--- config.mk ---
export PLATFORM = ihp-sg13g2
export DESIGN_NAME = vram_arbiter_flat
export DESIGN_NICKNAME = d
export VERILOG_FILES = /design/src/rtl/vram_arbiter_if.sv /design/src/rtl/vram_arbiter.sv /design/src/flat_wrapper.sv
export SDC_FILE = /design/constraint.sdc
export NUM_CORES = 1
export LEC_CHECK = 0
export BUFFER_PORTS_ARGS = -buffer_cell sg13g2_buf_4
export CAP_MARGIN = 20
export CORE_UTILIZATION = 52
export CTS_CLUSTER_DIAMETER = 150
export DETAILED_ROUTE_END_ITERATION = 12
export GPL_ROUTABILITY_DRIVEN = 0
export PLACE_DENSITY = 0.78
export SYNTH_ARGS = -nofsm -noshare
export SYNTH_HDL_FRONTEND = slang
export SYNTH_SLANG_ARGS = --single-unit
--- constraint.sdc ---
create_clock -name clk -period 1.4 [get_ports clk]
set_input_delay 0.14 -clock clk [delete_from_list [all_inputs] [get_ports clk]]
set_output_delay 0.14 -clock clk [all_outputs]
set_load 0.02 [all_outputs]
--- src/rtl/vram_arbiter_if.sv ---
// vram_arbiter_if: bundles every non-clock/reset signal of the VRAM arbiter.
//   timing : hBeginActive, hEndActive, line_base       (counters -> arbiter)
//   fetch  : fetch_valid, fetch_data                    (arbiter -> pixel shifter)
//   host   : host_req/we/addr/wdata -> host_ack/rdata   (CPU port)
//   mem    : mem_en/we/addr/wdata -> mem_rdata          (arbiter <-> VRAM)
// Modport slave is the arbiter side; master is the surrounding system.
interface vram_arbiter_if #(
    parameter int unsigned ADDR_W = 15,
    parameter int unsigned DATA_W = 8
);
    logic              hBeginActive;
    logic              hEndActive;
    logic [ADDR_W-1:0] line_base;
    logic              fetch_valid;
    logic [DATA_W-1:0] fetch_data;
    logic              host_req;
    logic              host_we;
    logic [ADDR_W-1:0] host_addr;
    logic [DATA_W-1:0] host_wdata;
    logic              host_ack;
    logic [DATA_W-1:0] host_rdata;
    logic              mem_en;
    logic              mem_we;
    logic [ADDR_W-1:0] mem_addr;
    logic [DATA_W-1:0] mem_wdata;
    logic [DATA_W-1:0] mem_rdata;

    modport slave (
        input  hBeginActive, hEndActive, line_base,
        input  host_req, host_we, host_addr, host_wdata,
        input  mem_rdata,
        output fetch_valid, fetch_data,
        output host_ack, host_rdata,
        output mem_en, mem_we, mem_addr, mem_wdata
    );

    modport master (
        output hBeginActive, hEndActive, line_base,
        output host_req, host_we, host_addr, host_wdata,
        output mem_rdata,
        input  fetch_valid, fetch_data,
        input  host_ack, host_rdata,
        input  mem_en, mem_we, mem_addr, mem_wdata
    );
endinterface

--- src/rtl/vram_arbiter.sv ---
// vram_arbiter: shares a single-port synchronous VRAM between the display fetch path and a host.
// Inside the active window one fetch slot is reserved every FETCH_PERIOD clocks; all other
// cycles are free for the host, which waits at most one cycle when it collides with a fetch.
// Ports:
//   clk  : system/pixel clock
//   nrst : asynchronous active-low reset; all outputs read 0 while asserted
//   bus  : vram_arbiter_if.slave (timing strobes, fetch output, host port, RAM port)
module vram_arbiter #(
    parameter int unsigned ADDR_W       = 15,
    parameter int unsigned DATA_W       = 8,
    parameter int unsigned FETCH_PERIOD = 8
) (
    input logic           clk,
    input logic           nrst,
    vram_arbiter_if.slave bus
);
    localparam int unsigned PhW = (FETCH_PERIOD > 2) ? $clog2(FETCH_PERIOD) : 1;
    localparam logic [PhW-1:0] PhLast = PhW'(FETCH_PERIOD - 1);

    typedef enum logic [1:0] {HIdle, HRd, HAck} host_st_e;

    host_st_e          hst_q, hst_d;
    logic              active_q, active_d;
    logic [PhW-1:0]    phase_q, phase_d;
    logic [ADDR_W-1:0] fetch_addr_q, fetch_addr_d;
    logic              fetch_pend_q;
    logic              fetch_valid_q;
    logic [DATA_W-1:0] fetch_data_q;
    logic [DATA_W-1:0] host_rdata_q;
    logic              fetch_cycle;
    logic              host_issue;

    // nrst gating keeps the combinational RAM port quiet during reset even if a strobe or
    // request is already asserted.
    always_comb begin
        fetch_cycle = nrst & ~bus.hEndActive
                    & (bus.hBeginActive | (active_q & (phase_q == '0)));
        host_issue  = nrst & (hst_q == HIdle) & bus.host_req & ~fetch_cycle;
    end

    // Active window, slot phase and running fetch address.
    always_comb begin
        active_d     = active_q;
        phase_d      = phase_q;
        fetch_addr_d = fetch_addr_q;
        if (bus.hEndActive) begin
            active_d = 1'b0;
        end else if (bus.hBeginActive) begin
            // The opening cycle itself fetches line_base, so the next slot reads line_base+1.
            active_d     = 1'b1;
            phase_d      = PhW'(1);
            fetch_addr_d = bus.line_base + ADDR_W'(1);
        end else if (active_q) begin
            phase_d = (phase_q == PhLast) ? '0 : phase_q + PhW'(1);
            if (phase_q == '0) begin
                fetch_addr_d = fetch_addr_q + ADDR_W'(1);
            end
        end
    end

    always_ff @(posedge clk or negedge nrst) begin
        if (!nrst) begin
            active_q     <= 1'b0;
            phase_q      <= '0;
            fetch_addr_q <= '0;
        end else begin
            active_q     <= active_d;
            phase_q      <= phase_d;
            fetch_addr_q <= fetch_addr_d;
        end
    end

    // Read-data pipeline: RAM data arrives one clock after the access cycle.
    always_ff @(posedge clk or negedge nrst) begin
        if (!nrst) begin
            fetch_pend_q  <= 1'b0;
            fetch_valid_q <= 1'b0;
            fetch_data_q  <= '0;
            host_rdata_q  <= '0;
        end else begin
            fetch_pend_q  <= fetch_cycle;
            fetch_valid_q <= fetch_pend_q;
            if (fetch_pend_q) begin
                fetch_data_q <= bus.mem_rdata;
            end
            if (hst_q == HRd) begin
                host_rdata_q <= bus.mem_rdata;
            end
        end
    end

    // Host FSM: state register.
    always_ff @(posedge clk or negedge nrst) begin
        if (!nrst) begin
            hst_q <= HIdle;
        end else begin
            hst_q <= hst_d;
        end
    end

    // Host FSM: next state.
    always_comb begin
        hst_d = hst_q;
        unique case (hst_q)
            HIdle: begin
                if (host_issue) begin
                    hst_d = bus.host_we ? HAck : HRd;
                end
            end
            HRd:     hst_d = HAck;
            HAck:    hst_d = HIdle;
            default: hst_d = HIdle;
        endcase
    end

    // Host FSM and RAM port outputs.
    always_comb begin
        bus.mem_en      = fetch_cycle | host_issue;
        bus.mem_we      = host_issue & bus.host_we;
        bus.mem_addr    = '0;
        bus.mem_wdata   = '0;
        if (fetch_cycle) begin
            bus.mem_addr = bus.hBeginActive ? bus.line_base : fetch_addr_q;
        end else if (host_issue) begin
            bus.mem_addr  = bus.host_addr;
            bus.mem_wdata = bus.host_wdata;
        end
        bus.host_ack    = (hst_q == HAck);
        bus.host_rdata  = host_rdata_q;
        bus.fetch_valid = fetch_valid_q;
        bus.fetch_data  = fetch_data_q;
    end
endmodule
--- src/flat_wrapper.sv ---
// flat-port wrapper written by rule: the top's interface ports become plain ports
module vram_arbiter_flat 
#(
    parameter int unsigned ADDR_W       = 15,
    parameter int unsigned DATA_W       = 8,
    parameter int unsigned FETCH_PERIOD = 8
)
  (clk, nrst, bus_hBeginActive, bus_hEndActive, bus_line_base, bus_host_req, bus_host_we, bus_host_addr, bus_host_wdata, bus_mem_rdata, bus_fetch_valid, bus_fetch_data, bus_host_ack, bus_host_rdata, bus_mem_en, bus_mem_we, bus_mem_addr, bus_mem_wdata);
  vram_arbiter_if #(.ADDR_W(ADDR_W), .DATA_W(DATA_W)) bus_i ();
  input logic clk;
  input logic nrst;
  input wire logic [$bits(bus_i.hBeginActive)-1:0] bus_hBeginActive;
  input wire logic [$bits(bus_i.hEndActive)-1:0] bus_hEndActive;
  input wire logic [$bits(bus_i.line_base)-1:0] bus_line_base;
  input wire logic [$bits(bus_i.host_req)-1:0] bus_host_req;
  input wire logic [$bits(bus_i.host_we)-1:0] bus_host_we;
  input wire logic [$bits(bus_i.host_addr)-1:0] bus_host_addr;
  input wire logic [$bits(bus_i.host_wdata)-1:0] bus_host_wdata;
  input wire logic [$bits(bus_i.mem_rdata)-1:0] bus_mem_rdata;
  output wire logic [$bits(bus_i.fetch_valid)-1:0] bus_fetch_valid;
  output wire logic [$bits(bus_i.fetch_data)-1:0] bus_fetch_data;
  output wire logic [$bits(bus_i.host_ack)-1:0] bus_host_ack;
  output wire logic [$bits(bus_i.host_rdata)-1:0] bus_host_rdata;
  output wire logic [$bits(bus_i.mem_en)-1:0] bus_mem_en;
  output wire logic [$bits(bus_i.mem_we)-1:0] bus_mem_we;
  output wire logic [$bits(bus_i.mem_addr)-1:0] bus_mem_addr;
  output wire logic [$bits(bus_i.mem_wdata)-1:0] bus_mem_wdata;
  assign bus_i.hBeginActive = bus_hBeginActive;
  assign bus_i.hEndActive = bus_hEndActive;
  assign bus_i.line_base = bus_line_base;
  assign bus_i.host_req = bus_host_req;
  assign bus_i.host_we = bus_host_we;
  assign bus_i.host_addr = bus_host_addr;
  assign bus_i.host_wdata = bus_host_wdata;
  assign bus_i.mem_rdata = bus_mem_rdata;
  assign bus_fetch_valid = bus_i.fetch_valid;
  assign bus_fetch_data = bus_i.fetch_data;
  assign bus_host_ack = bus_i.host_ack;
  assign bus_host_rdata = bus_i.host_rdata;
  assign bus_mem_en = bus_i.mem_en;
  assign bus_mem_we = bus_i.mem_we;
  assign bus_mem_addr = bus_i.mem_addr;
  assign bus_mem_wdata = bus_i.mem_wdata;
  vram_arbiter #(.ADDR_W(ADDR_W), .DATA_W(DATA_W), .FETCH_PERIOD(FETCH_PERIOD)) u_core (.clk(clk), .nrst(nrst), .bus(bus_i));
endmodule
==> flow_summary_export.csv, run 1 <==
group,metric,value,unit
status,status,"finished with violations",
status,violations,"negative setup slack",
synth,synthTopCellsByArea,"dfrbpq_1, mux2_1, o21ai_1",
sta,finClkSkew,0.007982,ns
critical_path,rr_startpoint,"u_core.fetch_addr_q[1]$_DFFE_PN0P_",
drt,vias_per_cell,6.002,
clock_network,cts_tree,"done",
floorplan,num_io_pins,95,
sta,drv_fanout,0,
final_layout,syn_to_final_growth,42.44,%
critical_path,critical_path_class,"flip-flop to output port",
sta,finalHoldViolCount,0,
global_route,antenna_found_initial,0,
sta,finalCritPeriodShare,1.011,
synth,synth_seq_area_share,0.4351,
drt,drtIter0Drc,132,
floorplan,taps,0,
sta,setup_viol,1,
final_layout,drive_above_1_share,0.3140,
sta,rsz0062_at_grt,"yes",
clock_network,clockRootBuffer,"buf_4",
sta,whs,0.04439,ns
clock_network,cts-buffers-inserted,9,
drt,ant_nets,0,
placement,place_ws,0.05272,ns
min_path,worst_hold_path_type,"input port to flip-flop",
floorplan,core_area,7929,um2
sta,fmax,706.9,MHz
floorplan,die_x,126.9,um
synth,syn_inst,283,
drt,wl,11180,um
sta,relSlewSlack,0.9066,
critical_path,worstSetupEndpointType,"output port",
critical_path,setup.worst_path.start_class,"flip-flop",
synth,synth_area_leader_cell,"dfrbpq_1",
clock_network,cts_hold_buf,0,
power,finalPower,3.211,mW
synth,yosys.area.top_type_share,0.4351,
sta,setup_ws,-0.01470,ns
power,p_leak,161.2,nW
global_route,gr-usage-all-layers,0.09542,
global_route,grt_pass1_vias,2562,
final_layout,utilization,0.7888,
critical_path,arrival,1.27,ns
final_layout,final_common_cell,"buf_4",
drt,num_vias,2485,
min_path,worstHoldStart,"bus_host_we",
final_layout,fillCellCount,338,
clock_network,cts_buffer_depth,2,
placement,hpwlAfterDp,8981,um
synth,syn_area,4391,um2
final_layout,layout.nets,467,
run,timing.max_cap.violations,0,
clock_network,clk_pin_slew,0.04,ns
sta,timing.final.crit_period,1.415,ns
power,ir_drop,2788,uV
floorplan,fp.dieArea,16100,um2
synth,synthesis.nets,335,
placement,io_buffers,94,
floorplan,initial_core_util,0.5538,
critical_path,crit_fanout,5,
critical_path,crit_start,"u_core.active_q$_DFFE_PN0P_",
clock_network,htreeDepth,3,
synth,synth_warnings,1,
floorplan,die_y,126.9,um
synth,yosys_register_bits,39,
final_layout,final_cell_mix,"buf_4, dfrbpq_1, o21ai_1, buf_1, nand2_1",
global_route,grt_start_max_net_pins,9,
floorplan,placementRows,23,
drt,wire_per_inst,27.00,um
sta,maxSlewViolCount,0,
critical_path,required,1.26,ns
sta,worstMarginPinSlew,0.2342,ns
power,p_per_area,513.4,nW/um2
global_route,grt_overflow,0,
synth,syn-mean-instance-area,15.52,um2
drt,dr.pass1.iters,4,
final_layout,num_antenna_cells,0,
clock_network,cts_sinks,39,
drt,drc,0,
global_route,grt_pass1_wl,16870,um
clock_network,clock_latency,0.22,ns
synth,ys_types,33,
Yosys cell counts:
cell,instances
or3_1,6
buf_1,9
xnor2_1,4
a21oi_2,2
a221oi_1,3
buf_4,1
nand2_2,1
nand3b_1,1
nand2_1,28
buf_8,1
mux2_2,1
nor2_1,9
nor2b_2,1
and2_1,19
or4_1,5
nor4_1,3
buf_2,5
a22oi_1,6
mux2_1,20
inv_1,15
and3_1,2
dfrbpq_1,39
or2_1,1
xor2_1,4
and4_1,2
nand4_1,2
a21o_1,7
nor2b_1,11
nand3_1,7
nand2b_1,3
a21oi_1,25
nor3_1,9
o21ai_1,31
area by class of cell:
cell class | count | area (um2) | area share
multi-input combinational | 213 | 2272 | 0.3632
clock buffer | 9 | 130.6 | 0.02089
timing repair buffer | 137 | 1845 | 0.2950
inverter | 15 | 85.28 | 0.01364
sequential | 39 | 1916 | 0.3064
clock inverter | 1 | 5.443 | 0.0008703
metal layers:
metal	vias to the layer above	global-route usage	routed length, um
Metal2	1142	0.2603	6494
Metal4	0	0	268
Metal1	1285	-	-
Metal3	58	0.1364	4413
Metal5	-	0	0
power breakdown:
group          switching (mW)  total, mW  internal [mW]
Clock                   0.254      0.491          0.238
Combinational           0.392      0.839          0.447
Sequential              0.102       1.88           1.78
Total                   0.748       3.21           2.46
metrics by stage:
| step | std cells | instance area [um2] | TNS [ns] |
|---|---|---|---|
| final | 414 | 6254 | -0.01470 |
| after global routing | 414 | 6254 | -2.016 |
| after CTS | 413 | 6138 | -0.02784 |
| after detailed placement | 399 | 5911 | 0 |
| after global placement | 399 | 5911 | 0 |
| after floorplan | 283 | 4391 | 0 |
cell families after synthesis:
group	count (synthesis)	synth area share
AND/OR/NAND/NOR	110	0.2314
buffers and inverters	31	0.05248
XOR/XNOR	8	0.02645
multiplexers	21	0.08719
AO/OA/AOI/OAI	74	0.1673
flip-flops	39	0.4351
worst paths after layout:
kind	end	slack [ns]	cells after the start
min in group asynchronous	u_core.fetch_addr_q[4]$_DFFE_PN0P_	0.13	1
min	u_core.hst_q[0]$_DFFE_PN0P_	0.04	2
max in group asynchronous	u_core.bus.fetch_data[0]$_DFFE_PN0P_	0.55	4
max reg2reg	u_core.fetch_addr_q[13]$_DFFE_PN0P_	0.08	7
max	bus_mem_addr[5]	-0.01	8
min reg2reg	u_core.bus.fetch_valid$_DFF_PN0_	0.22	0
worst max-delay path: stages (launching register included):
cell and delay, ns:
dfrbpq_2 0.19, inv_2 0.03, or4_1 0.21, a21o_1 0.15, and3_2 0.12, buf_8 0.09
and2_1 0.07, a21o_1 0.12, buf_8 0.08
flip-flops by register name, summed over array words and instances (netlist names):
name                    count
u_core.active_q             1
u_core.fetch_pend_q         1
u_core.hst_q                2
u_core.bus.host_rdata       8
u_core.bus.fetch_valid      1
u_core.phase_q              3
u_core.bus.fetch_data       8
u_core.fetch_addr_q        15
repair_timing:
item                                    CTS  global route
setup buffers                             4             1
gates resized for setup                  15            13
pin swaps                                 7            13
endpoints found under the setup margin   25            26
Power figures use the tool's default switching activity.
==> run 2, diff against run 1 <==
--- a/config.mk
+++ b/config.mk
@@ -7,11 +7,11 @@
 export LEC_CHECK = 0
 export BUFFER_PORTS_ARGS = -buffer_cell sg13g2_buf_4
 export CAP_MARGIN = 20
-export CORE_UTILIZATION = 52
+export CORE_UTILIZATION = 40
 export CTS_CLUSTER_DIAMETER = 150
 export DETAILED_ROUTE_END_ITERATION = 12
 export GPL_ROUTABILITY_DRIVEN = 0
-export PLACE_DENSITY = 0.78
+export PLACE_DENSITY = 0.62
 export SYNTH_ARGS = -nofsm -noshare
 export SYNTH_HDL_FRONTEND = slang
 export SYNTH_SLANG_ARGS = --single-unit
==> flow_summary_export.csv, run 2 (same netlist as run 1, synthesis figures left out) <==
group,metric,value,unit
power,switching_share,0.2297,
clock_network,htreeDepth,3,
clock_network,clk_pin_slew,0.04,ns
sta,worstMarginPinSlew,0.2899,ns
critical_path,critical_path_class,"flip-flop to output port",
sta,whs,0.05055,ns
power,pwr-share-comb,0.260,
critical_path,worstSetupEndpointType,"output port",
final_layout,drive_above_1_share,0.3126,
global_route,grt_start_max_net_pins,9,
power,p_leak,318.6,nW
drt,dr.pass1.iters,5,
floorplan,num_io_pins,95,
floorplan,initial_core_util,0.4130,
critical_path,required,1.26,ns
floorplan,die_x,139.8,um
critical_path,setup.worst_path.start_class,"flip-flop",
power,p_switching,0.7350,mW
power,ir_drop,4770,uV
global_route,gr-usage-all-layers,0.07762,
global_route,grt_pass1_wl,16840,um
drt,wire_per_inst,26.02,um
drt,ant_nets,0,
power,p_per_area,510.1,nW/um2
status,status,"complete, no violations",
floorplan,die_y,139.8,um
sta,timing.final.crit_period,1.396,ns
sta,fmax,716.6,MHz
drt,wl,10900,um
critical_path,crit_fanout,6,
drt,dr_wl_metal4,143,um
drt,vias_per_cell,5.790,
placement,place_ws,0.02159,ns
sta,relSlewSlack,0.8844,
clock_network,cts_sinks,39,
clock_network,cts-buffers-inserted,9,
min_path,worst_hold_path_type,"input port to flip-flop",
clock_network,clock_latency,0.22,ns
final_layout,final_cell_mix,"buf_4, buf_1, dfrbpq_1, o21ai_1, nand2_1",
sta,finalCritPeriodShare,0.9968,
drt,drc,0,
sta,rsz0062_at_grt,"yes",
final_layout,utilization,0.5900,
power,seq_power_share,0.585,
placement,io_buffers,94,
drt,top_layer,"Metal5",
clock_network,cts_buffer_depth,2,
sta,finClkSkew,0.004136,ns
placement,hpwlAfterDp,9028,um
critical_path,reg2reg_slack,0.12,ns
drt,wl_metal2,6197,um
global_route,grt_overflow,0,
floorplan,fp.dieArea,19540,um2
sta,drv_fanout,0,
critical_path,crit_start,"u_core.phase_q[1]$_DFFE_PN0P_",
sta,finalHoldViolCount,0,
clock_network,cts_hold_buf,0,
final_layout,fillCellCount,588,
critical_path,timing.rr.end,"u_core.fetch_addr_q[11]$_DFFE_PN0P_",
min_path,hold_path_end,"u_core.hst_q[0]$_DFFE_PN0P_",
min_path,worstHoldStart,"bus_host_we",
sta,maxSlewViolCount,0,
critical_path,rr_worst_depth,7,
power,clock_power_share,0.155,
run,timing.max_cap.violations,0,
floorplan,core_area,10630,um2
global_route,antenna_found_initial,0,
final_layout,layout.nets,472,
clock_network,cts_tree,"done",
clock_network,clockRootBuffer,"buf_4",
final_layout,final_common_cell,"buf_4",
global_route,grt_pass1_vias,2464,
drt,wl_metal3,4557,um
floorplan,placementRows,27,
critical_path,arrival,1.26,ns
sta,setup_viol,0,
final_layout,top_register,"u_core.fetch_addr_q",
floorplan,taps,0,
min_path,hold_depth,2,
drt,num_vias,2426,
power,p_int,2.464,mW
final_layout,largest_reg_flops,15,
drt,drtIter0Drc,137,
critical_path,rr_startpoint,"u_core.fetch_addr_q[2]$_DFFE_PN0P_",
final_layout,num_antenna_cells,0,
sta,setup_ws,0.004457,ns
final_layout,syn_to_final_growth,42.85,%
## run 2: cell types whose count changed in the layout (fill, tap and decap cells not counted), moves of 2 or more
cell and change:
buf_8 -2, nor3_1 -2, nor3_2 +2, buf_1 +5
## run 2: power by group through the flow
stage | Combinational, mW | Sequential (mW) | Clock [mW]
6_report | 0.833 | 1.87 | 0.495
5_1_grt | 0.905 | 1.89 | 0.550
4_1_cts | 0.818 | 1.87 | 0.508
3_5_place_dp | 0.804 | 1.89 | 0
3_3_place_gp | 0.799 | 1.89 | 0
2_1_floorplan | 0.340 | 1.93 | 0
## run 2: worst max-delay path by stage
| stage | end | depth (start not counted) |
|---|---|---|
| 6_report | bus_mem_addr[5] | 7 |
| 5_1_grt | bus_mem_addr[5] | 8 |
| 4_1_cts | bus_mem_addr[5] | 8 |
| 3_5_place_dp | bus_mem_wdata[0] | 8 |
| 3_3_place_gp | bus_mem_wdata[4] | 8 |
| 2_1_floorplan | bus_mem_addr[0] | 8 |
## run 2: critical path, stage by stage (launching register included)
cell and delay (ns):
dfrbpq_2 0.19, or4_1 0.23, a21o_1 0.13, and3_2 0.12, buf_8 0.09, and2_1 0.08, a21o_1 0.11, buf_4 0.09
## run 2: layout make-up
class	count	area, um2	area share
Multi-Input combinational cell	213	2277	0.3630
Clock buffer	9	130.6	0.02083
Sequential cell	39	1916	0.3055
Inverter	15	85.28	0.01360
Timing Repair Buffer	142	1858	0.2962
Clock inverter	1	5.443	0.0008678
## run 2: routing by layer
layer,global-route usage,up-vias
Metal5,0,-
Metal1,-,1297
Metal2,0.2026,1087
Metal3,0.1182,40
Metal4,0,2
## run 2: what timing repair did
| item | 4_1_cts | 5_1_grt |
|---|---|---|
| pin swaps | 3 | 6 |
| hold endpoints to repair | 0 | 0 |
| endpoints found under the setup margin | 25 | 26 |
| resized for setup | 12 | 15 |
| setup buffers | 3 | 2 |
## run 2: stage by stage
step	cells	power, mW	TNS (ns)	cell area [um2]
final	419	3.200	0	6272
after global routing	419	3.347	-1.458	6272
after CTS	417	3.199	-0.1531	6147
after detailed placement	404	2.692	0	5953
after global placement	404	2.687	0	5953
after floorplan	283	2.274	0	4391
==> run 3, diff against run 2 <==
--- a/config.mk
+++ b/config.mk
@@ -5,13 +5,15 @@
 export SDC_FILE = /design/constraint.sdc
 export NUM_CORES = 1
 export LEC_CHECK = 0
+export ABC_AREA = 1
 export BUFFER_PORTS_ARGS = -buffer_cell sg13g2_buf_4
 export CAP_MARGIN = 20
 export CORE_UTILIZATION = 40
 export CTS_CLUSTER_DIAMETER = 150
 export DETAILED_ROUTE_END_ITERATION = 12
 export GPL_ROUTABILITY_DRIVEN = 0
-export PLACE_DENSITY = 0.62
+export PLACE_DENSITY = 0.64
+export SKIP_LAST_GASP = 1
 export SYNTH_ARGS = -nofsm -noshare
 export SYNTH_HDL_FRONTEND = slang
 export SYNTH_SLANG_ARGS = --single-unit
==> flow_summary_export.csv, run 3 <==
group,metric,value,unit
final_layout,register_area,1921,um2
synth,synth_seq_area_share,0.5002,
clock_network,cts_buffer_depth,2,
sta,finalCritPeriodShare,0.9727,
sta,setup_ws,0.03819,ns
floorplan,die_y,132.7,um
sta,fin_setup_tns,0,ns
critical_path,cpPeakStageDelay,0.20,ns
min_path,worst_hold_path_type,"input port to flip-flop",
run,timing.max_cap.violations,0,
synth,synth_flop_cell,"dfrbpq_1",
placement,hpwlAfterDp,7707,um
sta,maxSlewViolCount,0,
clock_network,cts-buffers-inserted,9,
status,status,"complete, no violations",
critical_path,arrival,1.47,ns
sta,worstMarginPinSlew,0.2341,ns
synth,syn-mean-instance-area,15.46,um2
drt,ant_nets,0,
final_layout,final_cell_mix,"buf_4, buf_1, dfrbpq_1, o21ai_1, nand2_1",
power,p_leak,252.6,nW
critical_path,critical_path_class,"flip-flop to flip-flop",
drt,drc,0,
global_route,antenna_found_initial,0,
global_route,gr-usage-all-layers,0.07351,
global_route,grt_overflow,0,
min_path,worstHoldStart,"bus_host_we",
clock_network,clock_latency,0.23,ns
critical_path,crit_chain,"nand2_2 -> and2_1 -> nor3_2 -> nand4_1 -> buf_2 -> nor3_2 -> nand3_1 -> nor3_2 -> nand2_1 -> nand2_1 -> nand3_1 -> nand2_1",
synth,synth_area_leader_cell,"dfrbpq_1",
floorplan,taps,0,
synth,syn_inst,247,
final_layout,fillCellCount,485,
critical_path,worstSetupEndpointType,"flip-flop",
sta,timing.final.crit_period,1.362,ns
sta,drv_fanout,0,
critical_path,setup.worst_path.start_class,"flip-flop",
final_layout,syn_to_final_growth,55.96,%
drt,wire_per_inst,23.14,um
global_route,grt_pass1_vias,2152,
final_layout,drive_above_1_share,0.4080,
global_route,grt_pass1_wl,14160,um
sta,finClkSkew,0.007890,ns
final_layout,final_common_cell,"buf_4",
synth,yosys_register_bits,39,
final_layout,num_antenna_cells,0,
floorplan,num_io_pins,95,
clock_network,clk_pin_slew,0.04,ns
sta,finalHoldViolCount,0,
clock_network,cts_hold_buf,0,
sta,setup_viol,0,
sta,fmax,734.3,MHz
critical_path,rr_startpoint,"u_core.fetch_addr_q[3]$_DFFE_PN0P_",
final_layout,multi_input_area,1776,um2
critical_path,cp_slowest_cell,"dfrbpq_2",
drt,dr.pass1.iters,4,
drt,vias_per_cell,5.050,
placement,place_ws,-0.06647,ns
floorplan,placementRows,25,
synth,synthTopCellsByArea,"dfrbpq_1, nand2_1, o21ai_1",
critical_path,reg2reg_slack,0.04,ns
floorplan,fp.dieArea,17610,um2
drt,wl,9303,um
synth,ys_types,22,
placement,io_buffers,94,
floorplan,die_x,132.7,um
critical_path,crit_fanout,4,
critical_path,crit_start,"u_core.fetch_addr_q[3]$_DFFE_PN0P_",
global_route,grt_start_max_net_pins,9,
floorplan,initial_core_util,0.4148,
clock_network,cts_sinks,39,
sta,relSlewSlack,0.9067,
synth,synthesis.nets,299,
final_layout,top_register,"u_core.fetch_addr_q",
synth,synth_warnings,1,
power,p_per_area,597.8,nW/um2
final_layout,utilization,0.6469,
sta,rsz0062_at_grt,"yes",
drt,num_vias,2030,
power,ir_drop,5840,uV
synth,syn_area,3819,um2
synth,synth_commonest_cells,"dfrbpq_1, nand2_1, o21ai_1, inv_1, nor2_1",
final_layout,largest_reg_flops,15,
final_layout,layout.nets,455,
clock_network,clockRootBuffer,"buf_4",
floorplan,core_area,9208,um2
clock_network,htreeDepth,3,
critical_path,required,1.51,ns
clock_network,cts_tree,"done",
synth,yosys.area.top_type_share,0.5002,
drt,drtIter0Drc,74,
power,finalPower,3.561,mW
[run 3: path summary, 6_finish.rpt]
| path | endpoint | cells past startpoint |
|---|---|---|
| worst max register to register | u_core.fetch_addr_q[14]$_DFFE_PN0P_ | 12 |
| max in group asynchronous | u_core.bus.host_rdata[5]$_DFFE_PN0P_ | 4 |
| worst min-delay path | u_core.hst_q[0]$_DFFE_PN0P_ | 2 |
| worst min register to register | u_core.hst_q[1]$_DFFE_PN0P_ | 1 |
| min in group asynchronous | u_core.fetch_addr_q[1]$_DFFE_PN0P_ | 2 |
| worst max-delay path | u_core.fetch_addr_q[14]$_DFFE_PN0P_ | 12 |
[run 3: power breakdown]
part,total [mW],internal (mW),switching (mW)
registers,2.04,1.92,0.114
logic,1.04,0.563,0.473
clock network,0.490,0.238,0.252
total,3.56,2.72,0.840
[run 3: area by class of cell]
type | count | share of cell area
inverters | 26 | 0.02741
multi-input cells | 174 | 0.2982
clock inverters | 1 | 0.0009138
flip-flops and latches | 39 | 0.3226
repair buffers | 153 | 0.3290
clock buffers | 9 | 0.02193
[run 3: cell families (layout without fill, tap and decap cells)]
logic type | after synthesis | count (layout) | share of synthesized area
AO/OA/AOI/OAI | 49 | 49 | 0.1173
XOR/XNOR | 7 | 7 | 0.02660
buffers and inverters | 34 | 189 | 0.05843
flip-flops | 39 | 39 | 0.5002
multiplexers | 15 | 15 | 0.07126
AND/OR/NAND/NOR | 103 | 103 | 0.2261
[run 3: metal layers]
metal / routed length, um / GRT usage / share of wire
Metal3: 3945 / 0.1167 / 0.42
Metal4: 133 / 0.002403 / 0.014
Metal5: 0 / 0 / 0
Metal2: 5225 / 0.1831 / 0.56
[run 3: critical path: cells and delay by family (launching register included)]
| family | cells | cell delay (ns) |
|---|---|---|
| flip-flops | 1 | 0.20 |
| AND/OR/NAND/NOR | 11 | 0.94 |
| buffers and inverters | 1 | 0.10 |
[run 3: what timing repair did]
| item | 4_1_cts | 5_1_grt |
|---|---|---|
| gates resized for setup | 2 | 38 |
| endpoints found under the setup margin | 14 | 29 |
| pin swaps | 0 | 12 |
| endpoints found under the hold margin | 0 | 0 |
| setup buffers | 0 | 12 |
[run 3: stage by stage]
step	cell area [um2]	std cells	hold WS [ns]
final	5957	402	0.04475
after detailed placement	5554	380	0.2494
after global routing	5957	402	0.02073
after CTS	5695	390	0.03649
after floorplan	3861	247	0.1911
after global placement	5554	380	0.2384
